File: config.mk
export PLATFORM = asap7
export DESIGN_NAME = pipe_stage_reg
export DESIGN_NICKNAME = d
export VERILOG_FILES = /design/src/rtl/pipe_pkg.sv /design/src/rtl/pipe_entry_reg.sv /design/src/rtl/pipe_stage_reg.sv
export SDC_FILE = /design/constraint.sdc
export NUM_CORES = 1
export LEC_CHECK = 0
export BUFFER_PORTS_ARGS = -buffer_cell BUFx3_ASAP7_75t_R
export CAP_MARGIN = 20
export CORE_ASPECT_RATIO = 0.9
export CORE_MARGIN = 2
export CORE_UTILIZATION = 60
export CORNER = BC
export CTS_BUF_LIST = BUFx4_ASAP7_75t_R BUFx8_ASAP7_75t_R BUFx16f_ASAP7_75t_R
export DETAILED_ROUTE_END_ITERATION = 10
export PLACE_DENSITY = 0.95
export SYNTH_ARGS = -nofsm -noshare
export SYNTH_HDL_FRONTEND = slang
export SYNTH_SLANG_ARGS = --single-unit
export TNS_END_PERCENT = 1
File: constraint.sdc
# times in ps, capacitances in fF
create_clock -name clk -period 500 [get_ports clk]
set_input_delay 150 -clock clk [delete_from_list [all_inputs] [get_ports clk]]
set_output_delay 150 -clock clk [all_outputs]
set_load 5 [all_outputs]
File: src/rtl/pipe_pkg.sv
// Shared definitions for the generic inter-stage pipeline register.
// Contents:
//   pipe_occ_e         - occupancy state of a stage register (EMPTY/ONE/TWO)
//   PIPE_*             - default payload widths used as parameter defaults
package pipe_pkg;

  typedef enum logic [1:0] {
    EMPTY = 2'd0,
    ONE   = 2'd1,
    TWO   = 2'd2
  } pipe_occ_e;

  localparam int unsigned PIPE_CTRL_W = 32'd2;
  localparam int unsigned PIPE_ADDR_W = 32'd5;
  localparam int unsigned PIPE_DATA_W = 32'd32;
  localparam int unsigned PIPE_LANES  = 32'd2;

endpackage

File: src/rtl/pipe_entry_reg.sv
// One pipeline entry: valid flag plus control, destination address and data.
// Ports:
//   clk, rst_n        - clock, synchronous active-low reset (clears everything)
//   clr               - synchronous clear of the valid flag only; payload holds
//   load              - capture d_* (clr wins over load)
//   d_valid/ctrl/addr/data - next entry
//   q_valid/ctrl/addr/data - stored entry
module pipe_entry_reg
  import pipe_pkg::*;
#(
  parameter int unsigned CTRL_W = PIPE_CTRL_W,
  parameter int unsigned ADDR_W = PIPE_ADDR_W,
  parameter int unsigned PAY_W  = PIPE_DATA_W * PIPE_LANES
) (
  input  logic              clk,
  input  logic              rst_n,
  input  logic              clr,
  input  logic              load,
  input  logic              d_valid,
  input  logic [CTRL_W-1:0] d_ctrl,
  input  logic [ADDR_W-1:0] d_addr,
  input  logic [PAY_W-1:0]  d_data,
  output logic              q_valid,
  output logic [CTRL_W-1:0] q_ctrl,
  output logic [ADDR_W-1:0] q_addr,
  output logic [PAY_W-1:0]  q_data
);

  // Entry storage: reset zeroes all fields, clear only invalidates the entry.
  always_ff @(posedge clk) begin
    if (!rst_n) begin
      q_valid <= 1'b0;
      q_ctrl  <= {CTRL_W{1'b0}};
      q_addr  <= {ADDR_W{1'b0}};
      q_data  <= {PAY_W{1'b0}};
    end else if (clr) begin
      q_valid <= 1'b0;
    end else if (load) begin
      q_valid <= d_valid;
      q_ctrl  <= d_ctrl;
      q_addr  <= d_addr;
      q_data  <= d_data;
    end
  end

endmodule

File: src/rtl/pipe_stage_reg.sv
// Generic inter-stage pipeline register with valid/ready handshake,
// optional 2-entry skid buffer and synchronous flush.
// Ports:
//   clk, rst_n            - clock, synchronous active-low reset
//   flush                 - squash every held entry (input in same cycle dropped)
//   in_valid/in_ready     - upstream handshake
//   in_ctrl/addr/data     - upstream payload, lane k at [k*DATA_W +: DATA_W]
//   out_valid/out_ready   - downstream handshake
//   out_ctrl/addr/data    - downstream payload; out_ctrl is zero on bubbles
//   occ                   - number of entries held (0..2)
module pipe_stage_reg
  import pipe_pkg::*;
#(
  parameter int unsigned CTRL_W = PIPE_CTRL_W,
  parameter int unsigned ADDR_W = PIPE_ADDR_W,
  parameter int unsigned DATA_W = PIPE_DATA_W,
  parameter int unsigned LANES  = PIPE_LANES,
  parameter int unsigned SKID   = 32'd1
) (
  input  logic                    clk,
  input  logic                    rst_n,
  input  logic                    flush,
  input  logic                    in_valid,
  output logic                    in_ready,
  input  logic [CTRL_W-1:0]       in_ctrl,
  input  logic [ADDR_W-1:0]       in_addr,
  input  logic [LANES*DATA_W-1:0] in_data,
  output logic                    out_valid,
  input  logic                    out_ready,
  output logic [CTRL_W-1:0]       out_ctrl,
  output logic [ADDR_W-1:0]       out_addr,
  output logic [LANES*DATA_W-1:0] out_data,
  output logic [1:0]              occ
);

  localparam int unsigned PAY_W = LANES * DATA_W;

  pipe_occ_e         state_r;
  pipe_occ_e         next_state_s;
  logic              in_ready_r;
  logic              in_fire_s;
  logic              out_fire_s;
  logic              main_load_s;
  logic              main_clr_s;
  logic              main_from_skid_s;
  logic              skid_load_s;
  logic              skid_clr_s;

  logic              main_valid_s;
  logic [CTRL_W-1:0] main_ctrl_s;
  logic [ADDR_W-1:0] main_addr_s;
  logic [PAY_W-1:0]  main_data_s;

  logic              main_d_valid_s;
  logic [CTRL_W-1:0] main_d_ctrl_s;
  logic [ADDR_W-1:0] main_d_addr_s;
  logic [PAY_W-1:0]  main_d_data_s;

  logic              skid_valid_s;
  logic [CTRL_W-1:0] skid_ctrl_s;
  logic [ADDR_W-1:0] skid_addr_s;
  logic [PAY_W-1:0]  skid_data_s;

  assign in_fire_s  = in_valid & in_ready;
  assign out_fire_s = main_valid_s & out_ready;

  // Next occupancy and storage enables; flush overrides every transition.
  always_comb begin
    next_state_s     = state_r;
    main_load_s      = 1'b0;
    main_clr_s       = 1'b0;
    main_from_skid_s = 1'b0;
    skid_load_s      = 1'b0;
    skid_clr_s       = 1'b0;
    if (flush) begin
      next_state_s = EMPTY;
      main_clr_s   = 1'b1;
      skid_clr_s   = 1'b1;
    end else begin
      case (state_r)
        EMPTY: begin
          if (in_fire_s) begin
            next_state_s = ONE;
            main_load_s  = 1'b1;
          end else begin
            next_state_s = EMPTY;
          end
        end
        ONE: begin
          if (in_fire_s && out_fire_s) begin
            next_state_s = ONE;
            main_load_s  = 1'b1;
          end else if (out_fire_s) begin
            next_state_s = EMPTY;
            main_clr_s   = 1'b1;
          end else if (in_fire_s) begin
            // Only reachable with the skid present: simple mode gates
            // in_ready with out_ready whenever the main entry is valid.
            next_state_s = TWO;
            skid_load_s  = 1'b1;
          end else begin
            next_state_s = ONE;
          end
        end
        TWO: begin
          if (out_fire_s) begin
            next_state_s     = ONE;
            main_load_s      = 1'b1;
            main_from_skid_s = 1'b1;
            skid_clr_s       = 1'b1;
          end else begin
            next_state_s = TWO;
          end
        end
        default: begin
          next_state_s = EMPTY;
          main_clr_s   = 1'b1;
          skid_clr_s   = 1'b1;
        end
      endcase
    end
  end

  // Occupancy state and registered ready; ready stays low throughout reset.
  always_ff @(posedge clk) begin
    if (!rst_n) begin
      state_r    <= EMPTY;
      in_ready_r <= 1'b0;
    end else begin
      state_r    <= next_state_s;
      in_ready_r <= (next_state_s != TWO);
    end
  end

  // The main entry refills from the skid when draining out of TWO.
  assign main_d_valid_s = main_from_skid_s ? skid_valid_s : in_valid;
  assign main_d_ctrl_s  = main_from_skid_s ? skid_ctrl_s  : in_ctrl;
  assign main_d_addr_s  = main_from_skid_s ? skid_addr_s  : in_addr;
  assign main_d_data_s  = main_from_skid_s ? skid_data_s  : in_data;

  pipe_entry_reg #(
    .CTRL_W (CTRL_W),
    .ADDR_W (ADDR_W),
    .PAY_W  (PAY_W)
  ) u_main (
    .clk     (clk),
    .rst_n   (rst_n),
    .clr     (main_clr_s),
    .load    (main_load_s),
    .d_valid (main_d_valid_s),
    .d_ctrl  (main_d_ctrl_s),
    .d_addr  (main_d_addr_s),
    .d_data  (main_d_data_s),
    .q_valid (main_valid_s),
    .q_ctrl  (main_ctrl_s),
    .q_addr  (main_addr_s),
    .q_data  (main_data_s)
  );

  if (SKID != 32'd0) begin : g_skid
    pipe_entry_reg #(
      .CTRL_W (CTRL_W),
      .ADDR_W (ADDR_W),
      .PAY_W  (PAY_W)
    ) u_skid (
      .clk     (clk),
      .rst_n   (rst_n),
      .clr     (skid_clr_s),
      .load    (skid_load_s),
      .d_valid (in_valid),
      .d_ctrl  (in_ctrl),
      .d_addr  (in_addr),
      .d_data  (in_data),
      .q_valid (skid_valid_s),
      .q_ctrl  (skid_ctrl_s),
      .q_addr  (skid_addr_s),
      .q_data  (skid_data_s)
    );
    // Registered ready: no path from out_ready.
    assign in_ready = in_ready_r;
  end else begin : g_no_skid
    assign skid_valid_s = 1'b0;
    assign skid_ctrl_s  = {CTRL_W{1'b0}};
    assign skid_addr_s  = {ADDR_W{1'b0}};
    assign skid_data_s  = {PAY_W{1'b0}};
    // in_ready_r acts as an out-of-reset qualifier here.
    assign in_ready = in_ready_r & (~main_valid_s | out_ready);
  end

  assign out_valid = main_valid_s;
  assign out_ctrl  = main_valid_s ? main_ctrl_s : {CTRL_W{1'b0}};
  assign out_addr  = main_addr_s;
  assign out_data  = main_data_s;
  assign occ       = state_r;

endmodule

**Word level (Yosys, flattened, before mapping)**

Index checks and enable logic that the tools add are counted.
W data, S select, Z words.

- Bitwise gates (word level): 5
- Equality and inequality tests: 3
- Reductions and logical operators: 8
- Mux-type cells: 28

Operator list:

| cell | count |
|---|---|
| $mux W64 | 1 |
| $mux W1 | 15 |
| $mux W2 | 7 |
| $reduce_or A2 Y1 | 4 |
| $pmux W2 S3 | 1 |
| $mux W5 | 1 |
| $pmux W1 S2 | 2 |
| $reduce_and A2 Y1 | 2 |
| $not A1 Y1 | 3 |
| $pmux W1 S3 | 1 |
| $and A1 B1 Y1 | 2 |
| $eq A2 B1 Y1 const B | 1 |
| $eq A2 B2 Y1 const B | 1 |
| $logic_not A2 Y1 | 1 |
| $ne A2 B2 Y1 const B | 1 |
| $logic_and A1 B1 Y1 | 1 |

- Logic and storage cells: 54
- Output and inout port bits: 75
- Register bits after elaboration: 147

**Longest topological paths before layout**

Gate-level depths: netlist of run 1.

- Depth after elaboration: 7
- Mapped depth: 8
- Gate-level depth less buffers: 5

**Hierarchy**

From an unflattened synthesis of run 1, not the netlist that was laid out.

- Cell total of the unflattened synthesis: 837
- Area total of the unflattened synthesis: 104.276 um^2

Modules (own cells, without submodules):

| module | cells each | instances | area an instance (um^2) |
|---|---|---|---|
| pipe_entry_reg | 322 | 2 | 42.399 |
| pipe_stage_reg | 193 | 1 | 19.479 |

**Worst setup path before layout of run 1**

OpenSTA, ideal clock, no wires.

- Path kind: input to register
- From: in flush
- To: reg u_main.q_data[12]
- Arrival time: 288.7 ps
- Cell stages on the path: 7
- Path slack: 197.6 ps
- Path buffers: 2
- Path through: INVx1 AND5x2 AOI21x1 OR2x2 BUFx6f BUFx4f OAI22x1

- Word-level cells in the longest chain between the ends: 3

Ends and longest elaborated chain:

| what | line | source |
|---|---|---|
| from (decl) | pipe_stage_reg.sv:22 | `input logic flush,` |
| $mux W1 | pipe_stage_reg.sv:75 | `if (flush) begin` |
| $not A1 Y1 (no source line) | -- |  |
| $reduce_and A2 Y1 (no source line) | -- |  |
| to (signal assigned) | pipe_entry_reg.sv:35 | `q_data <= {PAY_W{1'b0}};` |
| to (signal assigned) | pipe_entry_reg.sv:42 | `q_data <= d_data;` |
| to (decl) | pipe_entry_reg.sv:26 | `output logic [PAY_W-1:0] q_data` |

Parallel ways exist; a longest one is shown, timed or not.
A chain may end at the register's enable or synchronous reset.

**Worst setup path after layout of run 1**

- From: in flush
- To: reg u_main.q_data[51]

The elaborated chain is that of the path after synthesis.

==> metrics.yaml, run 1 <==
detailed_routing:
  route.detailed.drc: 0
  vias: 6495
  wirelength_um: 2010
  vias_per_cell: 7.31
  wl_per_cell_um: 2.26
  drtIter0Drc: 210
  drt_pass1_iterations: 4
  drtAntennaViolNets: 0
worst_setup_path:
  reg2reg_depth: 6
  crit_type: "in2reg"
  timing.critical_path.to: "u_main.q_data[51]"
  crit_start: "flush"
  r2r_start: "occ[1]"
  cp.required_ps: 554
  r2r_end: "u_main.q_data[51]"
  cp_top_family: "simple AND/OR/NAND/NOR gates"
  arrival_ps: 412
  path_buf_inv: 3
  path_depth: 7
  crit_path_end_kind: "register"
  rrSetupSlack_ps: 182
  cp_max_fo: 50
  critical_path.max_stage_delay_ps: 53
  critPathLaunchType: "input port"
  crit_chain: "BUFx3, INVx1, AND5x2, AOI21x1, OR2x2, BUFx6f, OAI22x1"
  cp_slowest_cell: "OR2x2"
sta:
  finalSetupViolations: 0
  clock_skew_ps: 5.15
  tightestPinTransition_ps: 315
  maxSlewViolCount: 0
  finalHoldViolCount: 0
  fin_tns_setup_ps: 0
  rsz0062_at_grt: "false"
  max_freq_ghz: 2.80
  fin_crit_sh: 0.715
  relSlewSlack: 0.0142
  fin_crit_ps: 358
  setup_slack_ps: 142
power_and_ir_drop:
  clkPwrFrac: 0.514
  internal_power_mw: 0.921
  sequentialPowerShare: 0.395
  leakagePower_nw: 70.2
  vdd_drop_max_mv: 4.70
  pwr_density_cell_mw_per_mm2: 10700
  p_comb_frac: 0.092
  power_switching_mw: 0.265
  switching_share: 0.223
die:
  row_count: 42
  die_height_um: 15.7
  start_util: 0.626
  die_w_um: 17.1
  die_area_um2: 269
  core_area_um2: 147
  ios: 151
logic_synthesis:
  synthTopCellsByArea: "DFFHQNx1 (47%), OAI22x1 (11%), OA211x2 (9.1%)"
  synth_top_cell_by_area: "DFFHQNx1"
  avgSynthCellArea_um2: 0.138
  synth_top_area_frac: 0.466
  ys_seq_area_frac: 0.466
  syn_nets: 745
  ys_ff_latch: 147
  syn_inst: 669
  synth.distinct_cells: 24
  synth_area_um2: 92.0
  ys.warnings.count: 1
grt:
  grt_pass1_vias: 6223
  grt_max_degree: 142
  grt_pass1_wl_um: 3110
  grt_overflow: 0
  grt_usage: 0.0893
placement:
  gp_congestion: 0.558
  dp_slack_ps: 118
  place_inst: 857
  dp_hpwl_um: 1390
  dpl_cell_area_um2: 104
  port_buffers: 150
final_layout:
  n_antenna_cell: 0
  fin_area_um2: 111
  final_nets: 868
  stdcell_count: 889
  area_growth_pct: 20.9
  drive_gt1_frac: 0.342
clock_network:
  postCtsSetupBuffers: 0
  cts_root_buf: "BUFx4"
  cts-buffers-inserted: 17
  cts_resized: 0
  cts_tree: "built"
  clockBufferDepth: 2
  clkSinkCount: 147
  holdBufCountCts: 0
  worstSkewPairLatency_ps: 79
  clkTransAtPathRegs_ps: 11
  htree_levels: 4
run_status:
  outcome: "complete, no violations"
hold_path:
  hold_path.class: "reg2reg"
job:
  cap_violations: 0
[cells in the mapped netlist]
master	n
AND2x2	2
AND4x1	2
AND5x2	1
AO21x1	76
AOI21x1	2
AOI221x1	1
BUFx2	27
BUFx3	20
BUFx4f	1
BUFx6f	7
DFFHQNx1	147
INVx1	75
INVx2	1
INVx4	1
NAND2x1	77
NAND2x2	1
NOR2x1	74
OA211x2	72
OA21x2	2
OAI21x1	2
OAI22x1	70
OR2x2	3
OR3x1	4
OR5x1	1
[cell type report]
cell class	instances	area, um^2
flip-flops and latches	147	42.9
fillers	643	35.7
inverters	77	3.43
well taps	84	2.45
clock inverters	6	0.408
multi-input cells	390	40.9
repair buffers	159	14.2
clock buffers	26	7.03
[cells by family after synthesis]
logic type | after synthesis | synth area share
flops | 147 | 0.466
compound gates | 225 | 0.284
simple gates | 165 | 0.160
buf+inv | 132 | 0.0900
[sequential cells by signal, indices dropped and copies added, names as in the netlist]
signal / count
g_skid.u_skid.q_data: 64
u_main.q_ctrl: 2
in_ready: 1
g_skid.u_skid.q_valid: 1
g_skid.u_skid.q_addr: 5
occ: 2
g_skid.u_skid.q_ctrl: 2
u_main.q_valid: 1
u_main.q_addr: 5
u_main.q_data: 64
[cells in the final DEF, fill, tap and decap left out, drive strengths merged]
cell type  netlist  final
AOI221           1      1
OA21             2      2
DFFHQN         147    147
OR5              1      1
AND5             1      1
OA211           72     72
BUF             55    185
OAI22           70     70
NOR2            74     74
NAND2           78     78
AND2             2      2
OAI21            2      2
INV             77     83
OR3              4      4
OR2              3      3
AND4             2      2
AO21            76     76
AOI21            2      2
[how the worst min path moves through the flow]
stage	slack [ps]	start	endpoint	cells after the start
floorplan	34	u_main.q_addr[0]	u_main.q_addr[0]	1
detailed placement	35	u_main.q_addr[3]	u_main.q_addr[3]	1
CTS	36	u_main.q_addr[3]	u_main.q_addr[3]	1
global placement	35	u_main.q_data[29]	u_main.q_data[29]	1
finish	35	u_main.q_data[33]	u_main.q_data[33]	1
global route	36	u_main.q_data[42]	u_main.q_data[42]	1
[stage by stage]
stage / hold slack (ps) / total power [mW] / util
floorplan: 34.4 / 0.549 / -
global placement: 35.1 / 0.587 / 0.707
detailed placement: 35.4 / 0.589 / 0.707
CTS: 35.6 / 1.19 / 0.757
global route: 36.2 / 1.21 / 0.757
finish: 35.4 / 1.19 / 0.757
[power groups by stage]
stage,Clock (mW),Combinational [mW],Sequential [mW]
after floorplan,0,0.0695,0.480
after global placement,0,0.106,0.481
after detailed placement,0,0.108,0.481
after CTS,0.612,0.108,0.468
after global routing,0.628,0.112,0.468
final,0.609,0.109,0.468
[layer usage]
layer,wire length [um],up-vias,part of all wire,track usage
M1,-,2515,-,-
M2,692,3438,0.34,0.180
M7,0,-,0,0
M6,0,0,0,0
M4,279,86,0.14,0.0542
M5,79,0,0.039,0.0261
M3,962,456,0.48,0.177
No activity file was read; power rests on OpenSTA's default activity.
==> run 2, diff against run 1 <==
Settings changed: CORE_UTILIZATION 60 to 50, PLACE_DENSITY 0.95 to 0.86.
Clock period 500 ps to 320 ps, I/O delays scaled along.
==> run 2 against run 1 <==
Largest cell class unchanged; register-to-register slack got worse by 110 ps; non-clock buffer count grew 11; critical endpoint is now occ[0]; worst hold slack barely moved; sequential share of layout area down 0.42 points; critical path depth decreased by 5; via count fell by 3.5%; final cell count up 2.4%; largest power group unchanged; routed wire length shrank 6.0%; power up 51%; utilization down 13 points; die area rose by 15%.
==> metrics.yaml, run 2 (synthesis gave the netlist of run 1 again) <==
final_layout:
  layout_commonest_cell: "BUFx3"  # unchanged
  final_cell_mix: "BUFx3 (160), DFFHQNx1 (147), NAND2x1 (77)"  # was BUFx3 (154), DFFHQNx1 (147), NAND2x1 (77)
  nFillCells: 855  # was 643
  reg_top3: "g_skid.u_skid.q_data x64, u_main.q_data x64"  # unchanged
  area_growth_pct: 22.3  # was 20.9%
  n_antenna_cell: 0  # unchanged
  drive_gt1_frac: 0.350  # was 0.342
  final_util: 0.624  # was 0.757
  final_nets: 879  # was 868
sta:
  tightestPinTransition_ps: 155  # was 315 ps
  clock_skew_ps: 4.99  # was 5.15 ps
  relSlewSlack: 0.517  # was 0.0142
  fin_tns_setup_ps: 0  # unchanged
  finalHoldViolCount: 0  # unchanged
  maxSlewViolCount: 0  # unchanged
  fin_crit_sh: 0.849
  finalSetupViolations: 0  # unchanged
  max_freq_ghz: 3.68
  fin_crit_ps: 272
  rsz0062_at_grt: "false"  # unchanged
detailed_routing:
  top_layer_used: "M5"  # unchanged
  route.detailed.drc: 0  # unchanged
  wl_per_cell_um: 2.08  # was 2.26 um
  wl_m4_um: 257  # was 279 um
  vias: 6267  # was 6495
  drtAntennaViolNets: 0  # unchanged
  drt_pass1_iterations: 4  # unchanged
  wl_m3_um: 789  # was 962 um
  vias_per_cell: 6.89  # was 7.31
  drt-m2-wl_um: 732  # was 692 um
  drtIter0Drc: 188  # was 210
  wirelength_um: 1890  # was 2010 um
clock_network:
  clkTransAtPathRegs_ps: 11  # about the same
  holdBufCountCts: 0  # unchanged
  postCtsSetupBuffers: 0  # unchanged
  cts_tree: "built"  # unchanged
  worstSkewPairLatency_ps: 78  # was 79 ps
  cts_root_buf: "BUFx4"  # unchanged
  htree_levels: 4  # unchanged
  cts_resized: 0  # unchanged
  cts-buffers-inserted: 17  # unchanged
  clkSinkCount: 147  # unchanged
  clockBufferDepth: 2  # unchanged
worst_setup_path:
  critical_path.max_stage_delay_ps: 52  # was 53 ps
  rrSetupSlack_ps: 73  # was 182 ps
  cp_slowest_cell: "DFFHQNx1"  # was OR2x2
  reg2reg_depth: 6  # unchanged
  path_buf_inv: 2  # was 3
  arrival_ps: 176  # was 412 ps
  cp_top_family: "flip-flops"  # was simple AND/OR/NAND/NOR gates
  crit_path_end_kind: "output port"  # was register
  crit_type: "reg2out"  # was in2reg
  critPathLaunchType: "register"  # was input port
  r2r_end: "u_main.q_data[16]"  # was u_main.q_data[51]
  crit_chain: "INVx1, BUFx3"  # was BUFx3, INVx1, AND5x2, AOI21x1, OR2x2, BUFx6f, OAI22x1
  cp.required_ps: 224  # was 554 ps
  r2r_start: "occ[1]"  # unchanged
  cp_max_fo: 6  # was 50
die:
  die_area_um2: 309  # was 269 um^2
  row_count: 47  # was 42
  die_height_um: 16.9  # was 15.7 um
  die_w_um: 18.3  # was 17.1 um
  start_util: 0.511  # was 0.626
  ios: 151  # unchanged
  core_area_um2: 180  # was 147 um^2
grt:
  grt_pass1_vias: 5858  # was 6223
  grt_usage: 0.0737  # was 0.0893
  grt_max_degree: 142  # unchanged
  grt_pass1_wl_um: 2970  # was 3110 um
  grt_overflow: 0  # unchanged
hold_path:
  hold_path_depth: 1  # unchanged
  hold_start: "u_main.q_data[20]"  # was u_main.q_data[33]
  hold_path.class: "reg2reg"  # unchanged
  min_to: "u_main.q_data[20]"  # was u_main.q_data[33]
placement:
  port_buffers: 150  # unchanged
  gp_congestion: 0.539  # was 0.558
  dp_hpwl_um: 1360  # was 1390 um
run_status:
  outcome: "complete, no violations"  # unchanged
power_and_ir_drop:
  vdd_drop_max_mv: 7.65  # was 4.70 mV
  leakagePower_nw: 71.9  # was 70.2 nW
  pwr_density_cell_mw_per_mm2: 15900  # was 10700 mW/mm^2
job:
  cap_violations: 0  # unchanged
## run 2: changes by cell type in the layout (fill, tap and decap cells not counted), moves of 3 or more
cell	change
BUFx8	-4
BUFx3	+6
BUFx6f	+4
INVx2	+3
INVx5	+3
## run 2: cell type report
cell class                      count  area (um^2)  area share
Sequential cell                   147         42.9       0.381
Tap cell                           94         2.74      0.0244
Timing Repair Buffer              170         15.7       0.140
Clock inverter                     12        0.933     0.00829
Multi-Input combinational cell    390         40.9       0.364
Clock buffer                       20         5.90      0.0525
Inverter                           77         3.43      0.0304
## run 2: metrics by stage
step | hold WS, ps | power, mW | setup slack, ps | std cells | cell area (um^2)
after detailed placement | 35.3 | 0.923 | 34.9 | 878 | 106
after CTS | 34.5 | 1.80 | 48.9 | 910 | 113
after global placement | 35.2 | 0.921 | 36.5 | 878 | 106
final | 35.4 | 1.79 | 48.5 | 910 | 113
after floorplan | 34.4 | 0.858 | 71.6 | 669 | 92.0
after global routing | 32.8 | 1.83 | 43.9 | 910 | 113
## run 2: layer usage
layer	up-vias	GRT usage
M7	-	0
M6	0	0
M5	0	0.0296
M4	108	0.0498
M3	389	0.127
M2	3233	0.159
M1	2537	-
## run 2: where the power goes
group / total [mW] / switching (mW) / internal [mW] / leakage (nW)
Clock: 0.888 / 0.326 / 0.562 / 6.58
Combinational: 0.171 / 0.0896 / 0.0810 / 41.2
Sequential: 0.730 / 0.0125 / 0.718 / 24.2
Total: 1.79 / 0.428 / 1.36 / 71.9
## run 2: worst max path at each step
stage                         from                  endpoint  slack (ps)  cells after the start
after floorplan              flush         u_main.q_data[12]          72                      7
after detailed placement  in_valid  g_skid.u_skid.q_data[44]          35                      7
final                       occ[0]                    occ[0]          48                      2
after global placement    in_valid  g_skid.u_skid.q_data[44]          36                      7
after CTS                   occ[0]                    occ[0]          49                      2
after global routing        occ[0]                    occ[0]          44                      2
## run 2: worst reg2reg max path, stage delays in order (launching register included)
cell and delay (ps):
DFFHQNx1 53, INVx2 20, AND5x2 34, BUFx24 29, NOR2x1 65, AO21x1 21, OAI22x1 12
